--- config.mk ---
export PLATFORM = ihp-sg13g2
export DESIGN_NAME = spi_slave_cfg
export DESIGN_NICKNAME = d
export VERILOG_FILES = /design/src/rtl/spi_slave_cfg.sv
export SDC_FILE = /design/constraint.sdc
export NUM_CORES = 1
export LEC_CHECK = 0
export BUFFER_PORTS_ARGS = -buffer_cell sg13g2_buf_4
export CAP_MARGIN = 10
export CORE_ASPECT_RATIO = 1.4
export CORE_MARGIN = 30
export CORE_UTILIZATION = 35
export DETAILED_ROUTE_END_ITERATION = 10
export GPL_ROUTABILITY_DRIVEN = 0
export PLACE_DENSITY = 0.54
export REMOVE_ABC_BUFFERS = 1
export SLEW_MARGIN = 20
export SYNTH_ARGS = -nofsm -noshare
export SYNTH_HDL_FRONTEND = slang
export SYNTH_SLANG_ARGS = --single-unit
--- constraint.sdc ---
create_clock -name CLK -period 2.3 [get_ports CLK]
set_input_delay 0.46 -clock CLK [delete_from_list [all_inputs] [get_ports CLK]]
set_output_delay 0.46 -clock CLK [all_outputs]
set_load 0.03 [all_outputs]
--- src/rtl/spi_slave_cfg.sv ---
// SPI mode-0 configuration responder: oversamples SCK/CS_N/MOSI in the CLK domain, decodes 32-bit frames
// into control-register writes/reads and a req/ack port towards the neuron/synapse memories.
module spi_slave_cfg #(
  parameter int         ADDR_W       = 14,
  parameter int         DATA_W       = 16,
  parameter logic [7:0] MAX_NEUR_RST = 8'd10
) (
  input  logic              CLK,
  input  logic              RST,
  input  logic              SCK,
  input  logic              CS_N,
  input  logic              MOSI,
  output logic              MISO,
  output logic              SPI_OPEN_LOOP,
  output logic              SPI_AER_SRC_CTRL_nNEUR,
  output logic [7:0]        SPI_MAX_NEUR,
  output logic              MEM_REQ,
  output logic              MEM_WE,
  output logic [ADDR_W-1:0] MEM_ADDR,
  output logic [DATA_W-1:0] MEM_WDATA,
  input  logic [DATA_W-1:0] MEM_RDATA,
  input  logic              MEM_ACK,
  output logic              SPI_ERR,
  output logic [1:0]        dbg_state
);

  localparam int HDR_W = 2 + ADDR_W;
  localparam int FW    = HDR_W + DATA_W;
  localparam int CNT_W = $clog2(FW + 1);
  localparam logic [CNT_W-1:0] HDR_LAST = CNT_W'(HDR_W - 1);
  localparam logic [CNT_W-1:0] FRM_LAST = CNT_W'(FW - 1);

  localparam logic [1:0] ST_IDLE = 2'd0;
  localparam logic [1:0] ST_HDR  = 2'd1;
  localparam logic [1:0] ST_DATA = 2'd2;
  localparam logic [1:0] ST_DONE = 2'd3;

  localparam logic [1:0] CMD_REG_WR = 2'b00;
  localparam logic [1:0] CMD_REG_RD = 2'b01;
  localparam logic [1:0] CMD_MEM_WR = 2'b10;
  localparam logic [1:0] CMD_MEM_RD = 2'b11;

  logic sck_s1, sck_s2, sck_d;
  logic cs_s1, cs_s2;
  logic mosi_s1, mosi_s2;

  always_ff @(posedge CLK or posedge RST) begin
    if (RST) begin
      sck_s1  <= 1'b0;
      sck_s2  <= 1'b0;
      sck_d   <= 1'b0;
      cs_s1   <= 1'b1;
      cs_s2   <= 1'b1;
      mosi_s1 <= 1'b0;
      mosi_s2 <= 1'b0;
    end else begin
      sck_s1  <= SCK;
      sck_s2  <= sck_s1;
      sck_d   <= sck_s2;
      cs_s1   <= CS_N;
      cs_s2   <= cs_s1;
      mosi_s1 <= MOSI;
      mosi_s2 <= mosi_s1;
    end
  end

  logic sck_rise, sck_fall;
  assign sck_rise = sck_s2 & ~sck_d;
  assign sck_fall = ~sck_s2 & sck_d;

  logic [1:0]        state;
  logic [CNT_W-1:0]  bit_cnt;
  logic [FW-2:0]     shift_in;
  logic [FW-1:0]     next_in;
  logic [DATA_W-1:0] out_sh;
  logic [DATA_W-1:0] out_src;
  logic [DATA_W-1:0] reg_rd_val;
  logic              rd_wait;
  logic              req_busy;
  logic              ack_load;

  // next_in is the frame including the bit arriving on this rise; fields are decoded from it
  assign next_in = {shift_in, mosi_s2};

  logic [1:0]        hdr_cmd;
  logic [ADDR_W-1:0] hdr_addr;
  logic [1:0]        frm_cmd;
  logic [ADDR_W-1:0] frm_addr;
  logic [DATA_W-1:0] frm_data;
  assign hdr_cmd  = next_in[HDR_W-1 -: 2];
  assign hdr_addr = next_in[ADDR_W-1:0];
  assign frm_cmd  = next_in[FW-1 -: 2];
  assign frm_addr = next_in[FW-3 -: ADDR_W];
  assign frm_data = next_in[DATA_W-1:0];

  // Memory port: MEM_REQ with ADDR/WE/WDATA held stable until the cycle MEM_ACK=1 is seen, then REQ drops.
  assign req_busy = MEM_REQ & ~MEM_ACK;
  assign ack_load = MEM_REQ & MEM_ACK & rd_wait;
  assign out_src  = ack_load ? MEM_RDATA : out_sh;

  always_comb begin
    reg_rd_val = '0;
    case (hdr_addr)
      ADDR_W'(0): reg_rd_val[0]   = SPI_OPEN_LOOP;
      ADDR_W'(1): reg_rd_val[0]   = SPI_AER_SRC_CTRL_nNEUR;
      ADDR_W'(2): reg_rd_val[7:0] = SPI_MAX_NEUR;
      ADDR_W'(3): reg_rd_val[0]   = SPI_ERR;
      default: ;
    endcase
  end

  always_ff @(posedge CLK or posedge RST) begin
    if (RST) begin
      state                  <= ST_IDLE;
      bit_cnt                <= '0;
      shift_in               <= '0;
      out_sh                 <= '0;
      rd_wait                <= 1'b0;
      MISO                   <= 1'b0;
      SPI_OPEN_LOOP          <= 1'b1;
      SPI_AER_SRC_CTRL_nNEUR <= 1'b0;
      SPI_MAX_NEUR           <= MAX_NEUR_RST;
      MEM_REQ                <= 1'b0;
      MEM_WE                 <= 1'b0;
      MEM_ADDR               <= '0;
      MEM_WDATA              <= '0;
      SPI_ERR                <= 1'b0;
    end else begin
      if (MEM_REQ && MEM_ACK) MEM_REQ <= 1'b0;
      if (ack_load) begin
        out_sh  <= MEM_RDATA;
        rd_wait <= 1'b0;
      end
      if (cs_s2) begin
        // deselect aborts the frame; an outstanding request still completes on its ACK
        state    <= ST_IDLE;
        bit_cnt  <= '0;
        shift_in <= '0;
        MISO     <= 1'b0;
        rd_wait  <= 1'b0;
      end else begin
        case (state)
          ST_IDLE: begin
            state    <= ST_HDR;
            bit_cnt  <= '0;
            shift_in <= '0;
            MISO     <= 1'b0;
          end
          ST_HDR: begin
            MISO <= 1'b0;
            if (sck_rise) begin
              shift_in <= next_in[FW-2:0];
              bit_cnt  <= bit_cnt + CNT_W'(1);
              if (bit_cnt == HDR_LAST) begin
                state  <= ST_DATA;
                out_sh <= '0;
                case (hdr_cmd)
                  CMD_REG_RD: out_sh <= reg_rd_val;
                  CMD_MEM_RD: begin
                    if (req_busy) begin
                      SPI_ERR <= 1'b1;
                    end else begin
                      MEM_REQ  <= 1'b1;
                      MEM_WE   <= 1'b0;
                      MEM_ADDR <= hdr_addr;
                      rd_wait  <= 1'b1;
                    end
                  end
                  default: ;
                endcase
              end
            end
          end
          ST_DATA: begin
            if (sck_rise) begin
              shift_in <= next_in[FW-2:0];
              bit_cnt  <= bit_cnt + CNT_W'(1);
              if (bit_cnt == FRM_LAST) begin
                state <= ST_DONE;
                MISO  <= 1'b0;
                case (frm_cmd)
                  CMD_REG_WR: begin
                    case (frm_addr)
                      ADDR_W'(0): SPI_OPEN_LOOP          <= frm_data[0];
                      ADDR_W'(1): SPI_AER_SRC_CTRL_nNEUR <= frm_data[0];
                      ADDR_W'(2): SPI_MAX_NEUR           <= frm_data[7:0];
                      ADDR_W'(3): SPI_ERR                <= 1'b0;
                      default: ;
                    endcase
                  end
                  CMD_MEM_WR: begin
                    if (req_busy) begin
                      SPI_ERR <= 1'b1;
                    end else begin
                      MEM_REQ   <= 1'b1;
                      MEM_WE    <= 1'b1;
                      MEM_ADDR  <= frm_addr;
                      MEM_WDATA <= frm_data;
                    end
                  end
                  default: ;
                endcase
              end
            end else if (sck_fall) begin
              // read data not back by the first data bit: send zeros and flag it; late ACK data is dropped
              if (rd_wait && !ack_load) begin
                SPI_ERR <= 1'b1;
                rd_wait <= 1'b0;
                out_sh  <= '0;
                MISO    <= 1'b0;
              end else begin
                MISO   <= out_src[DATA_W-1];
                out_sh <= {out_src[DATA_W-2:0], 1'b0};
              end
            end
          end
          ST_DONE: MISO <= 1'b0;
          default: state <= ST_IDLE;
        endcase
      end
    end
  end

  assign dbg_state = state;

endmodule

# == Word level (Yosys, flattened, before mapping) ==
# Cells that the tools add are included.
# totals
reg_bits,107
latch_bits,0
ramBits,0
mem_bits_ro,0
in_bits,22
out_inout_bits,46
wordCells,165
memories,0
# classes
addsub,1
multipliers,0
n_div,0
order_cmp,0
n_eq_ne,34
shifts,0
muxes,78
bitwise,10
n_reduce_logical,21
# op_table
op,n
14-bit two-way mux,8
16-bit two-way mux,7
31-bit two-way mux,2
31-bit case mux with 2 select lines,1
14-bit by 2-bit equality test with 1-bit output (second input constant),4
1-bit two-way mux,40
16-bit case mux with 2 select lines,1
14-bit by 1-bit equality test with 1-bit output (second input constant),2
14-bit zero test,2
14-bit case mux with 2 select lines,1
6-bit AND reduction,4
3-bit != test (second input constant),7
10-bit AND reduction,2
2-bit != test (second input constant),8
4-bit != test (second input constant),4
6-bit two-way mux,2
1-bit case mux with 2 select lines,6
6-bit case mux with 2 select lines,1
2-bit two-way mux,5
2-bit equality test (second input constant),4
8-bit two-way mux,1
7-bit two-way mux,1
6-bit by 1-bit adder with 6-bit output (second input constant),1
6-bit by 4-bit equality test with 1-bit output (second input constant),1
other kinds (17),29

# == Depth between registers and ports, before layout ==
# Gate-level depths: netlist of the first run.
# depth
word_depth,9
mapped_depth,9
ltp_nobuf,5

# == Least setup slack after synthesis of the first run ==
# Ideal clock, no wire load.
# synth_path
path_type,flip-flop to flip-flop
startpoint,register state[0] (netlist: dbg_state[0])
endpoint,register MEM_WE
setup_time_ns,0.122
t_arrival_ns,1.308
required_ns,2.178
setup_slack_ns,0.870
stages_incl_launch_ff,10
n_path_buf,4
synth_period_minus_slack_ns,1.430
cell_sequence,dfrbpq_1 buf_8 nor2b_2 buf_4 nand3_1 a21oi_2 and4_1 buf_4 buf_8 mux2_1
# synth_via
elab_chain_cells,3
elab_cells_between_ends,13
# synth_rtl
element,line,text
"start, declared",71,logic [1:0] state;
"start signal, assigned",114,state <= ST_IDLE;
"start signal, assigned",136,state <= ST_IDLE;
"start signal, assigned",144,state <= ST_HDR;
2-bit by 1-bit equality test with 1-bit output or 2-bit equality test (tied branches),142,case (state)
2-bit != test (no line) or 2-bit nonzero test (tied branches),n/a,
10-bit AND reduction (no line),n/a,
"end signal, assigned",124,MEM_WE <= 1'b0;
"end signal, assigned",164,MEM_WE <= 1'b0;
"end signal, assigned",196,MEM_WE <= 1'b1;
"end, declared",18,"output logic MEM_WE,"
# Several ways; a longest one is shown, not always the timed one.
# A chain may end at the register's enable or synchronous reset.

# == Final worst setup path of the first run ==
# layout_path
startpoint,register state[1] (netlist: dbg_state[1])
endpoint,register MEM_ADDR[0]
# layout_via
elab_chain_cells,3
elab_cells_between_ends,13
# layout_rtl
element,line,text
2-bit by 1-bit equality test with 1-bit output or 2-bit equality test (tied branches),142,
2-bit != test (no line) or 2-bit nonzero test (tied branches),n/a,
10-bit AND reduction (no line),n/a,
"end signal, assigned",165,MEM_ADDR <= hdr_addr;
"end signal, assigned",197,MEM_ADDR <= frm_addr;
"end, declared",19,"output logic [ADDR_W-1:0] MEM_ADDR,"
# Several ways; a longest one is shown, not always the timed one.

==> flow_metrics.env, run 1 <==
export IMPL_n_tap_cell=0
export IMPL_hold_viol=0
export IMPL_crit_path_frequent_cell="buf_1"
export IMPL_violations="fanout limit"
export IMPL_post_place_ws_ns=0.5097
export IMPL_cts_tree="done"
export IMPL_yosys_area_share_simple_pct=14.58
export IMPL_critPathSlowestCell="and4_1"
export IMPL_cp_start_kind="flop"
export IMPL_syn_area_per_cell_sq_um=19.23
export IMPL_grt_max_degree=17
export IMPL_antenna_cells=0
export IMPL_start_util_pct=35.71
export IMPL_root_buffer="buf_8"
export IMPL_critPathRequiredTime_ns=2.48
export IMPL_synth_compound_area_share_pct=9.703
export IMPL_wl_um=17740
export IMPL_place_area_sq_um=10180
export IMPL_setup_ws_ns=0.5265
export IMPL_drt_initial_drc_count=176
export IMPL_grt_pass1_vias=3839
export IMPL_p_per_area_nw_per_um2=381.2
export IMPL_dieArea_sq_um=49740
export IMPL_drive_gt1_share_pct=16.47
export IMPL_wire_per_inst_um=30.43
export IMPL_critPathBufInv=2
export IMPL_finalMaxSlewViolations=0
export IMPL_gr_usage_all_layers_pct=4.850
export IMPL_synthMuxAreaShare_pct=13.19
export IMPL_cpPeakStageDelay_ns=0.39
export IMPL_io_pin_count=68
export IMPL_cts_clk_slew_worst_paths_ns=0.03
export IMPL_yosysWarnings=1
export IMPL_holdBufCountCts=0
export IMPL_h_tree_depth=4
export IMPL_grt_ovfl_total=0
export IMPL_critPathKind="reg -> reg"
export IMPL_cts_setup_buffers=0
export IMPL_synth_main_ff_cell="dfrbpq_1"
export IMPL_hp_class="reg -> reg"
export IMPL_drv_fanout=1
export IMPL_synth_xor_xnor_area_share_pct=0
export IMPL_place_inst=561
export IMPL_cp_arrival_ns=1.95
export IMPL_clkLatencyLatePin_ns=0.30
export IMPL_worstSetupEndpointType="flop"
export IMPL_ant_nets=0
export IMPL_cp_cell_sequence="buf_1, nor2b_2, nand3_1, a21oi_2, and4_1, buf_1, mux2_1"
export IMPL_skew_ns=0.01251
export IMPL_cts_buffers=17
export IMPL_crit_family="simple AND/OR/NAND/NOR gates"
export IMPL_ys_ff_latch=107
export IMPL_setup_viol=0
export IMPL_clk_path_buf_depth=2
export IMPL_coreArea_sq_um=25860
export IMPL_irDropWorstVdd_uv=7919
export IMPL_cap_violations=0
export IMPL_die_y_um=252.2
export IMPL_drc_errors=0
export IMPL_stdcell_count=583
export IMPL_rsz0062_at_grt="no"
export IMPL_finish_instance_area_sq_um=10950
export IMPL_netlist_area_sq_um=9232
export IMPL_fin_crit_ns=1.774
export IMPL_synth_comb_area_leader="simple AND/OR/NAND/NOR gates"
export IMPL_relSlewSlack_pct=82.60
export IMPL_power_leakage_uw=1.002
export IMPL_worst_pin_slew_ns=0.4362
export IMPL_hpwl_um=13990
export IMPL_post_route_period_util_pct=77.11
export IMPL_viasPerCell=6.264
export IMPL_cts_resized=0
export IMPL_ys_types=31
export IMPL_portBuffers=67
export IMPL_seq_area_frac_synth_pct=56.78
export IMPL_antenna_found_initial=0
export IMPL_path_max_fanout=8
export IMPL_grt_pass1_wl_um=27270
export IMPL_firstDrtPassIters=4
export IMPL_status="finished, violations left"
export IMPL_area_growth_pct=18.65
export IMPL_die_w_um=197.3
export IMPL_fmaxAchievable_mhz=563.8
export IMPL_rows=50
export IMPL_vias=3652
export IMPL_final_nets=602
export IMPL_clkSinkCount=107
export IMPL_synth_cells=480
==> stage by stage <==
stage	util, %	setup TNS, ns	hold slack (ns)	power (uW)
floorplan	-	-22.08	0.1836	2589
global placement	39.36	0	0.1840	2631
detailed placement	39.36	0	0.1842	2632
CTS	42.36	0	0.1925	4213
global route	42.36	0	0.1863	4289
finish	42.36	0	0.1909	4176
==> synth_stat cells (8+ instances only) <==
cell,count,area [sq um]
nand2_1,76,551.6
nor2_1,16,116.1
a22oi_1,17,184.4
mux2_1,65,1179
o21ai_1,61,553.4
dfrbpq_1,107,5242
nand2b_1,10,90.72
a21oi_1,8,72.58
buf_1,16,116.1
nand3_1,10,90.72
inv_1,30,163.3
==> flip-flops by register name (all words and copies together) (netlist names), 2 cells and up <==
register / count
MEM_WDATA: 16
shift_in: 31
MEM_ADDR: 14
dbg_state: 2
bit_cnt: 6
SPI_MAX_NEUR: 8
out_sh: 16
==> area by class of cell <==
cell class | count | area [sq um]
Timing Repair Buffer | 113 | 1312
Fill cell | 1549 | 14900
Inverter | 30 | 163.3
Clock inverter | 5 | 27.22
Clock buffer | 17 | 749.3
Multi-Input combinational cell | 311 | 3460
Sequential cell | 107 | 5242
==> logic make-up (layout without fill, tap and decap cells) <==
logic type / count (synthesis) / count (layout)
buffers and inverters: 62 / 165
flip-flops: 107 / 107
AO/OA/AOI/OAI: 92 / 92
AND/OR/NAND/NOR: 153 / 153
multiplexers: 66 / 66
==> routing by layer <==
layer | wire (um) | GRT usage, % | vias to the layer above | part of all wire, %
Metal1 | - | - | 1945 | -
Metal2 | 9733 | 12.68 | 1645 | 55
Metal3 | 7585 | 7.278 | 62 | 43
Metal4 | 419 | 0 | 0 | 2.4
Metal5 | 0 | 0 | - | 0
==> worst paths after layout <==
path                                           end  cells after the start  slack (ns)                     start
min in group asynchronous  MEM_ADDR[9]$_DFFE_PP0P_                      2        0.50                       RST
max in group asynchronous         MISO$_DFFE_PP0P_                      5        1.15                       RST
max reg2reg                MEM_ADDR[0]$_DFFE_PP0P_                      7        0.53  dbg_state[1]$_DFFE_PP0P_
max                        MEM_ADDR[0]$_DFFE_PP0P_                      7        0.53  dbg_state[1]$_DFFE_PP0P_
min reg2reg                       sck_s2$_DFF_PP0_                      0        0.19          sck_s1$_DFF_PP0_
min                               sck_s2$_DFF_PP0_                      0        0.19          sck_s1$_DFF_PP0_
==> cells in the final DEF, fill, tap and decap left out, types with 4 or more instances in the layout <==
| cell type | netlist | final |
|---|---|---|
| inv_1 | 30 | 35 |
| nand2_1 | 76 | 76 |
| a21oi_1 | 8 | 8 |
| and2_1 | 6 | 6 |
| dfrbpq_1 | 107 | 107 |
| o21ai_1 | 61 | 61 |
| buf_16 | 0 | 16 |
| buf_4 | 6 | 67 |
| mux2_1 | 65 | 65 |
| nor2_1 | 16 | 16 |
| nand4_1 | 4 | 4 |
| nand3b_1 | 4 | 4 |
| nand2b_1 | 10 | 10 |
| nand3_1 | 10 | 10 |
| nor4_1 | 4 | 4 |
| buf_1 | 16 | 43 |
| a22oi_1 | 17 | 17 |
==> report_power, final <==
part	switching [uW]	internal (uW)	total (uW)
clock	520	1050	1570
combinational	59.1	34.8	94.0
sequential	5.23	2510	2510
total	584	3590	4180
Note: power is estimated with default switching activity, not from simulation.
==> inputs of run 2 (changes only) <==
PLACE_DENSITY = 0.52   (was 0.54)
clock period = 1.75 ns   (was 2.3 ns; I/O delays follow)
==> run 2 against run 1 <==
The run still ends with fanout limit unresolved; combinational power rose by 43%; largest cell class unchanged; sequential power up 31%; utilization is 0.59 points higher.
==> flow_metrics.env, run 2 (same netlist as run 1, synthesis figures left out) <==
export IMPL_status="finished, violations left"
export IMPL_violations="fanout limit"
export IMPL_cp_start_kind="flop"
export IMPL_antenna_found_initial=0
export IMPL_fin_crit_ns=1.567
export IMPL_post_route_period_util_pct=89.52
export IMPL_post_place_ws_ns=0.1876
export IMPL_path_max_fanout=8
export IMPL_clkLatencyLatePin_ns=0.30
export IMPL_holdBufCountCts=0
export IMPL_crit_family="simple AND/OR/NAND/NOR gates"
export IMPL_multi_input_area_sq_um=3460
export IMPL_critPathRequiredTime_ns=1.93
export IMPL_cap_violations=0
export IMPL_cts_resized=0
export IMPL_fill_cells=1534
export IMPL_die_y_um=252.2
export IMPL_final_nets=609
export IMPL_top_register="shift_in"
export IMPL_cpPeakStageDelay_ns=0.37
export IMPL_p_per_area_nw_per_um2=496.1
export IMPL_viasPerCell=6.212
export IMPL_grt_ovfl_total=0
export IMPL_regArea_sq_um=5242
export IMPL_coreArea_sq_um=25860
export IMPL_cts_setup_buffers=0
export IMPL_skew_ns=0.006369
export IMPL_antenna_cells=0
export IMPL_layout_common_cells="dfrbpq_1 (107), nand2_1 (76), buf_4 (68)"
export IMPL_fmaxAchievable_mhz=638.3
export IMPL_cts_tree="done"
export IMPL_cp_arrival_ns=1.75
export IMPL_rsz0062_at_grt="no"
export IMPL_critPathBufInv=1
export IMPL_worst_pin_slew_ns=0.4056
export IMPL_cp_cell_sequence="nand3_1, nor2_1, a21o_1, and4_1, buf_8, mux2_1"
export IMPL_vias=3665
export IMPL_rows=50
export IMPL_fin_util_pct=42.95
export IMPL_drc_errors=0
export IMPL_portBuffers=67
export IMPL_drv_fanout=1
export IMPL_grt_max_degree=17
export IMPL_largest_reg_flops=31
export IMPL_relSlewSlack_pct=83.82
export IMPL_setup_ws_ns=0.1834
export IMPL_grt_pass1_wl_um=27510
export IMPL_wl_um=17910
export IMPL_clk_path_buf_depth=2
export IMPL_gr_usage_all_layers_pct=4.901
export IMPL_irDropWorstVdd_uv=12570
export IMPL_layout_commonest_cell="dfrbpq_1"
export IMPL_place_inst=568
export IMPL_critPathSlowestCell="and4_1"
export IMPL_tns_ns=0
export IMPL_ant_nets=0
export IMPL_root_buffer="buf_8"
export IMPL_hold_viol=0
export IMPL_hp_class="in -> reg"
export IMPL_io_pin_count=68
export IMPL_critPathKind="reg -> reg"
export IMPL_worstSetupEndpointType="flop"
export IMPL_setup_viol=0
export IMPL_place_area_sq_um=10330
export IMPL_firstDrtPassIters=4
export IMPL_clkSinkCount=107
export IMPL_finalMaxSlewViolations=0
export IMPL_stdcell_count=590
export IMPL_cts_clk_slew_worst_paths_ns=0.03
export IMPL_die_w_um=197.3
export IMPL_h_tree_depth=4
export IMPL_finish_instance_area_sq_um=11110
export IMPL_dieArea_sq_um=49740
export IMPL_n_tap_cell=0
export IMPL_wire_per_inst_um=30.36
export IMPL_cts_buffers=17
export IMPL_drt_initial_drc_count=152
export IMPL_largest_registers="shift_in: 31 flops, MEM_WDATA: 16 flops, out_sh: 16 flops"
export IMPL_hpwl_um=14320
export IMPL_drive_gt1_share_pct=18.47
export IMPL_area_growth_pct=20.30
export IMPL_grt_pass1_vias=3888
export IMPL_power_leakage_uw=0.9970
export IMPL_start_util_pct=35.71
[run 2: changes by cell type in the layout (fill, tap and decap cells not counted)]
cell | previous run | this run
buf_2 | 3 | 10
buf_1 | 43 | 37
buf_8 | 1 | 6
buf_4 | 67 | 68
[run 2: power by group]
group / internal [uW] / switching [uW]
sequential: 3300 / 6.82
combinational: 54.1 / 80.3
clock: 1380 / 694
[run 2: path summary, 6_finish.rpt]
kind                       slack (ns)                  endpoint              startpoint  cells past startpoint
setup / recovery                 0.18   MEM_ADDR[7]$_DFFE_PP0P_  bit_cnt[0]$_DFFE_PP0P_                      6
hold / removal                   0.14          sck_s1$_DFF_PP0_                     SCK                      1
setup reg to reg                 0.18   MEM_ADDR[7]$_DFFE_PP0P_  bit_cnt[0]$_DFFE_PP0P_                      6
hold reg to reg                  0.19           cs_s2$_DFF_PP1_         cs_s1$_DFF_PP1_                      0
max in group asynchronous        0.79   shift_in[2]$_DFFE_PP0P_                     RST                      5
min in group asynchronous        0.42  shift_in[21]$_DFFE_PP0P_                     RST                      2
[run 2: layout make-up]
| cell class | count | area share [%] |
|---|---|---|
| clock buffer | 17 | 6.747 |
| inverter | 30 | 1.470 |
| timing repair buffer | 120 | 13.18 |
| multi-input combinational | 311 | 31.16 |
| sequential | 107 | 47.20 |
| clock inverter | 5 | 0.2451 |
[run 2: worst register-to-register path: cells and delay by family, from the launching register on]
kind	cells	stage delay (ns)
buf+inv	1	0.18
simple gates	3	0.73
mux	1	0.16
compound gates	1	0.16
flops	1	0.22
[run 2: through the flow]
step / hold WS, ns / power, uW
6_report: 0.1400 / 5509
5_1_grt: 0.1053 / 5630
4_1_cts: 0.1237 / 5547
3_5_place_dp: 0.1842 / 3470
3_3_place_gp: 0.1853 / 3468
2_1_floorplan: 0.1836 / 3403
[run 2: per-layer routing]
metal	vias to the layer above	global-route usage [%]	routed length (um)
Metal5	-	0	0
Metal4	0	0	221
Metal3	35	7.499	7645
Metal2	1667	12.63	10050
Metal1	1963	-	-
==> inputs of run 3 (changes only) <==
REMOVE_ABC_BUFFERS = not set   (was 1)
==> run 3 against run 2 <==
Utilization fell by 0.056 points; flip-flop and latch count unchanged; maximum frequency down 3.5%; clock skew up 0.0028 ns; die area unchanged; power about the same; the flow still finishes with violations (fanout limit); combinational power is essentially flat; first-iteration DRC count rose by 38%; sequential power is essentially flat; wire length rose by 7.2%.
==> flow_metrics.env, run 3 (same netlist as run 1, synthesis figures left out) <==
export IMPL_drt_initial_drc_count=209
export IMPL_ant_nets=0
export IMPL_cp_start_kind="flop"
export IMPL_layout_commonest_cell="dfrbpq_1"
export IMPL_synthesis_nets=502
export IMPL_top_register="shift_in"
export IMPL_min_delay_path_depth=1
export IMPL_drv_fanout=1
export IMPL_antenna_cells=0
export IMPL_h_tree_depth=4
export IMPL_final_nets=615
export IMPL_io_pin_count=68
export IMPL_grt_max_degree=17
export IMPL_portBuffers=67
export IMPL_worstSetupEndpointType="flop"
export IMPL_place_area_sq_um=10310
export IMPL_startpoint="dbg_state[1]$_DFFE_PP0P_"
export IMPL_largest_reg_flops=31
export IMPL_hp_class="in -> reg"
export IMPL_coreArea_sq_um=25860
export IMPL_fin_crit_ns=1.623
export IMPL_irDropWorstVdd_uv=13420
export IMPL_post_place_ws_ns=0.09755
export IMPL_fin_util_pct=42.90
export IMPL_dieArea_sq_um=49740
export IMPL_area_growth_pct=20.15
export IMPL_grt_ovfl_total=0
export IMPL_hold_viol=0
export IMPL_finish_instance_area_sq_um=11090
export IMPL_clk_path_buf_depth=2
export IMPL_start_util_pct=35.71
export IMPL_root_buffer="buf_8"
export IMPL_relSlewSlack_pct=83.86
export IMPL_rows=50
export IMPL_die_w_um=197.3
export IMPL_setup_viol=0
export IMPL_violations="fanout limit"
export IMPL_critPathRequiredTime_ns=1.93
export IMPL_cts_resized=0
export IMPL_worst_pin_slew_ns=0.4046
export IMPL_rsz0062_at_grt="no"
export IMPL_power_uw=5504
export IMPL_fmaxAchievable_mhz=616.1
export IMPL_finalMaxSlewViolations=0
export IMPL_n_tap_cell=0
export IMPL_clkLatencyLatePin_ns=0.30
export IMPL_crit_end="MEM_ADDR[9]$_DFFE_PP0P_"
export IMPL_vias=3804
export IMPL_reg2regPathDepth=7
export IMPL_wire_per_inst_um=32.23
export IMPL_grt_pass1_vias=3784
export IMPL_setup_ws_ns=0.1270
export IMPL_drc_errors=0
export IMPL_largest_registers="shift_in: 31 flops, MEM_WDATA: 16 flops, out_sh: 16 flops"
export IMPL_antenna_found_initial=0
export IMPL_drive_gt1_share_pct=17.45
export IMPL_grt_pass1_wl_um=28470
export IMPL_cap_violations=0
export IMPL_cts_clk_slew_worst_paths_ns=0.03
export IMPL_cp_arrival_ns=1.80
export IMPL_r2r_end="MEM_ADDR[9]$_DFFE_PP0P_"
export IMPL_clkSinkCount=107
export IMPL_gr_usage_all_layers_pct=5.158
export IMPL_power_leakage_uw=0.9951
export IMPL_layout_common_cells="dfrbpq_1 (107), nand2_1 (76), buf_4 (67)"
export IMPL_tns_ns=0
export IMPL_p_per_area_nw_per_um2=496.3
export IMPL_post_route_period_util_pct=92.74
export IMPL_cts_buffers=17
export IMPL_firstDrtPassIters=4
export IMPL_wl_um=19210
export IMPL_critPathKind="reg -> reg"
export IMPL_r2r_start="dbg_state[1]$_DFFE_PP0P_"
export IMPL_r2r_setup_slack_ns=0.13
export IMPL_cts_tree="done"
export IMPL_die_y_um=252.2
export IMPL_skew_ns=0.009174
export IMPL_status="finished, violations left"
export IMPL_viasPerCell=6.383
export IMPL_path_max_fanout=6
export IMPL_holdBufCountCts=0
export IMPL_hpwl_um=15270
run 3: report_power, final:
group | total [uW] | internal (uW) | switching, uW
registers | 3300 | 3300 | 7.28
clock network | 2070 | 1380 | 690
logic | 133 | 51.0 | 81.9
run 3: area by class of cell:
type	count	area [sq um]
clock buffer	17	749.3
clock inverter	5	27.22
fill	1546	14760
inverter	30	165.1
multi-input combinational	311	3460
sequential	107	5242
timing repair buffer	126	1448
run 3: stage by stage:
step	std cells	hold slack [ns]
2_1_floorplan	480	0.1836
3_3_place_gp	573	0.1855
3_5_place_dp	573	0.1850
4_1_cts	595	0.1155
5_1_grt	596	0.1107
6_report	596	0.1399
run 3: critical path, stage by stage, from the launching register on:
cell	delay (ns)
dfrbpq_1	0.20
buf_1	0.13
nor2b_2	0.12
nand3_1	0.17
a21oi_2	0.13
and4_1	0.37
buf_2	0.21
mux2_1	0.18
run 3: repair_timing:
| item | CTS | global route |
|---|---|---|
| setup endpoints to repair | 0 | 6 |
| setup buffers | 0 | 1 |
| endpoints found under the hold margin | 0 | 0 |
run 3: worst min path at each step:
stage,from,endpoint,slack [ns]
4_1_cts,MOSI,mosi_s1$_DFF_PP0_,0.12
5_1_grt,MOSI,mosi_s1$_DFF_PP0_,0.11
2_1_floorplan,cs_s1$_DFF_PP1_,cs_s2$_DFF_PP1_,0.18
6_report,MOSI,mosi_s1$_DFF_PP0_,0.14
3_5_place_dp,mosi_s1$_DFF_PP0_,mosi_s2$_DFF_PP0_,0.19
3_3_place_gp,mosi_s1$_DFF_PP0_,mosi_s2$_DFF_PP0_,0.19
run 3: layer usage:
layer   track usage [%]  vias to the layer above  routed length [um]
Metal4           0.1924                        2                 749
Metal5                0                        -                  11
Metal3            7.906                       98                8210
Metal1                -                     1975                   -
Metal2            13.09                     1729               10240
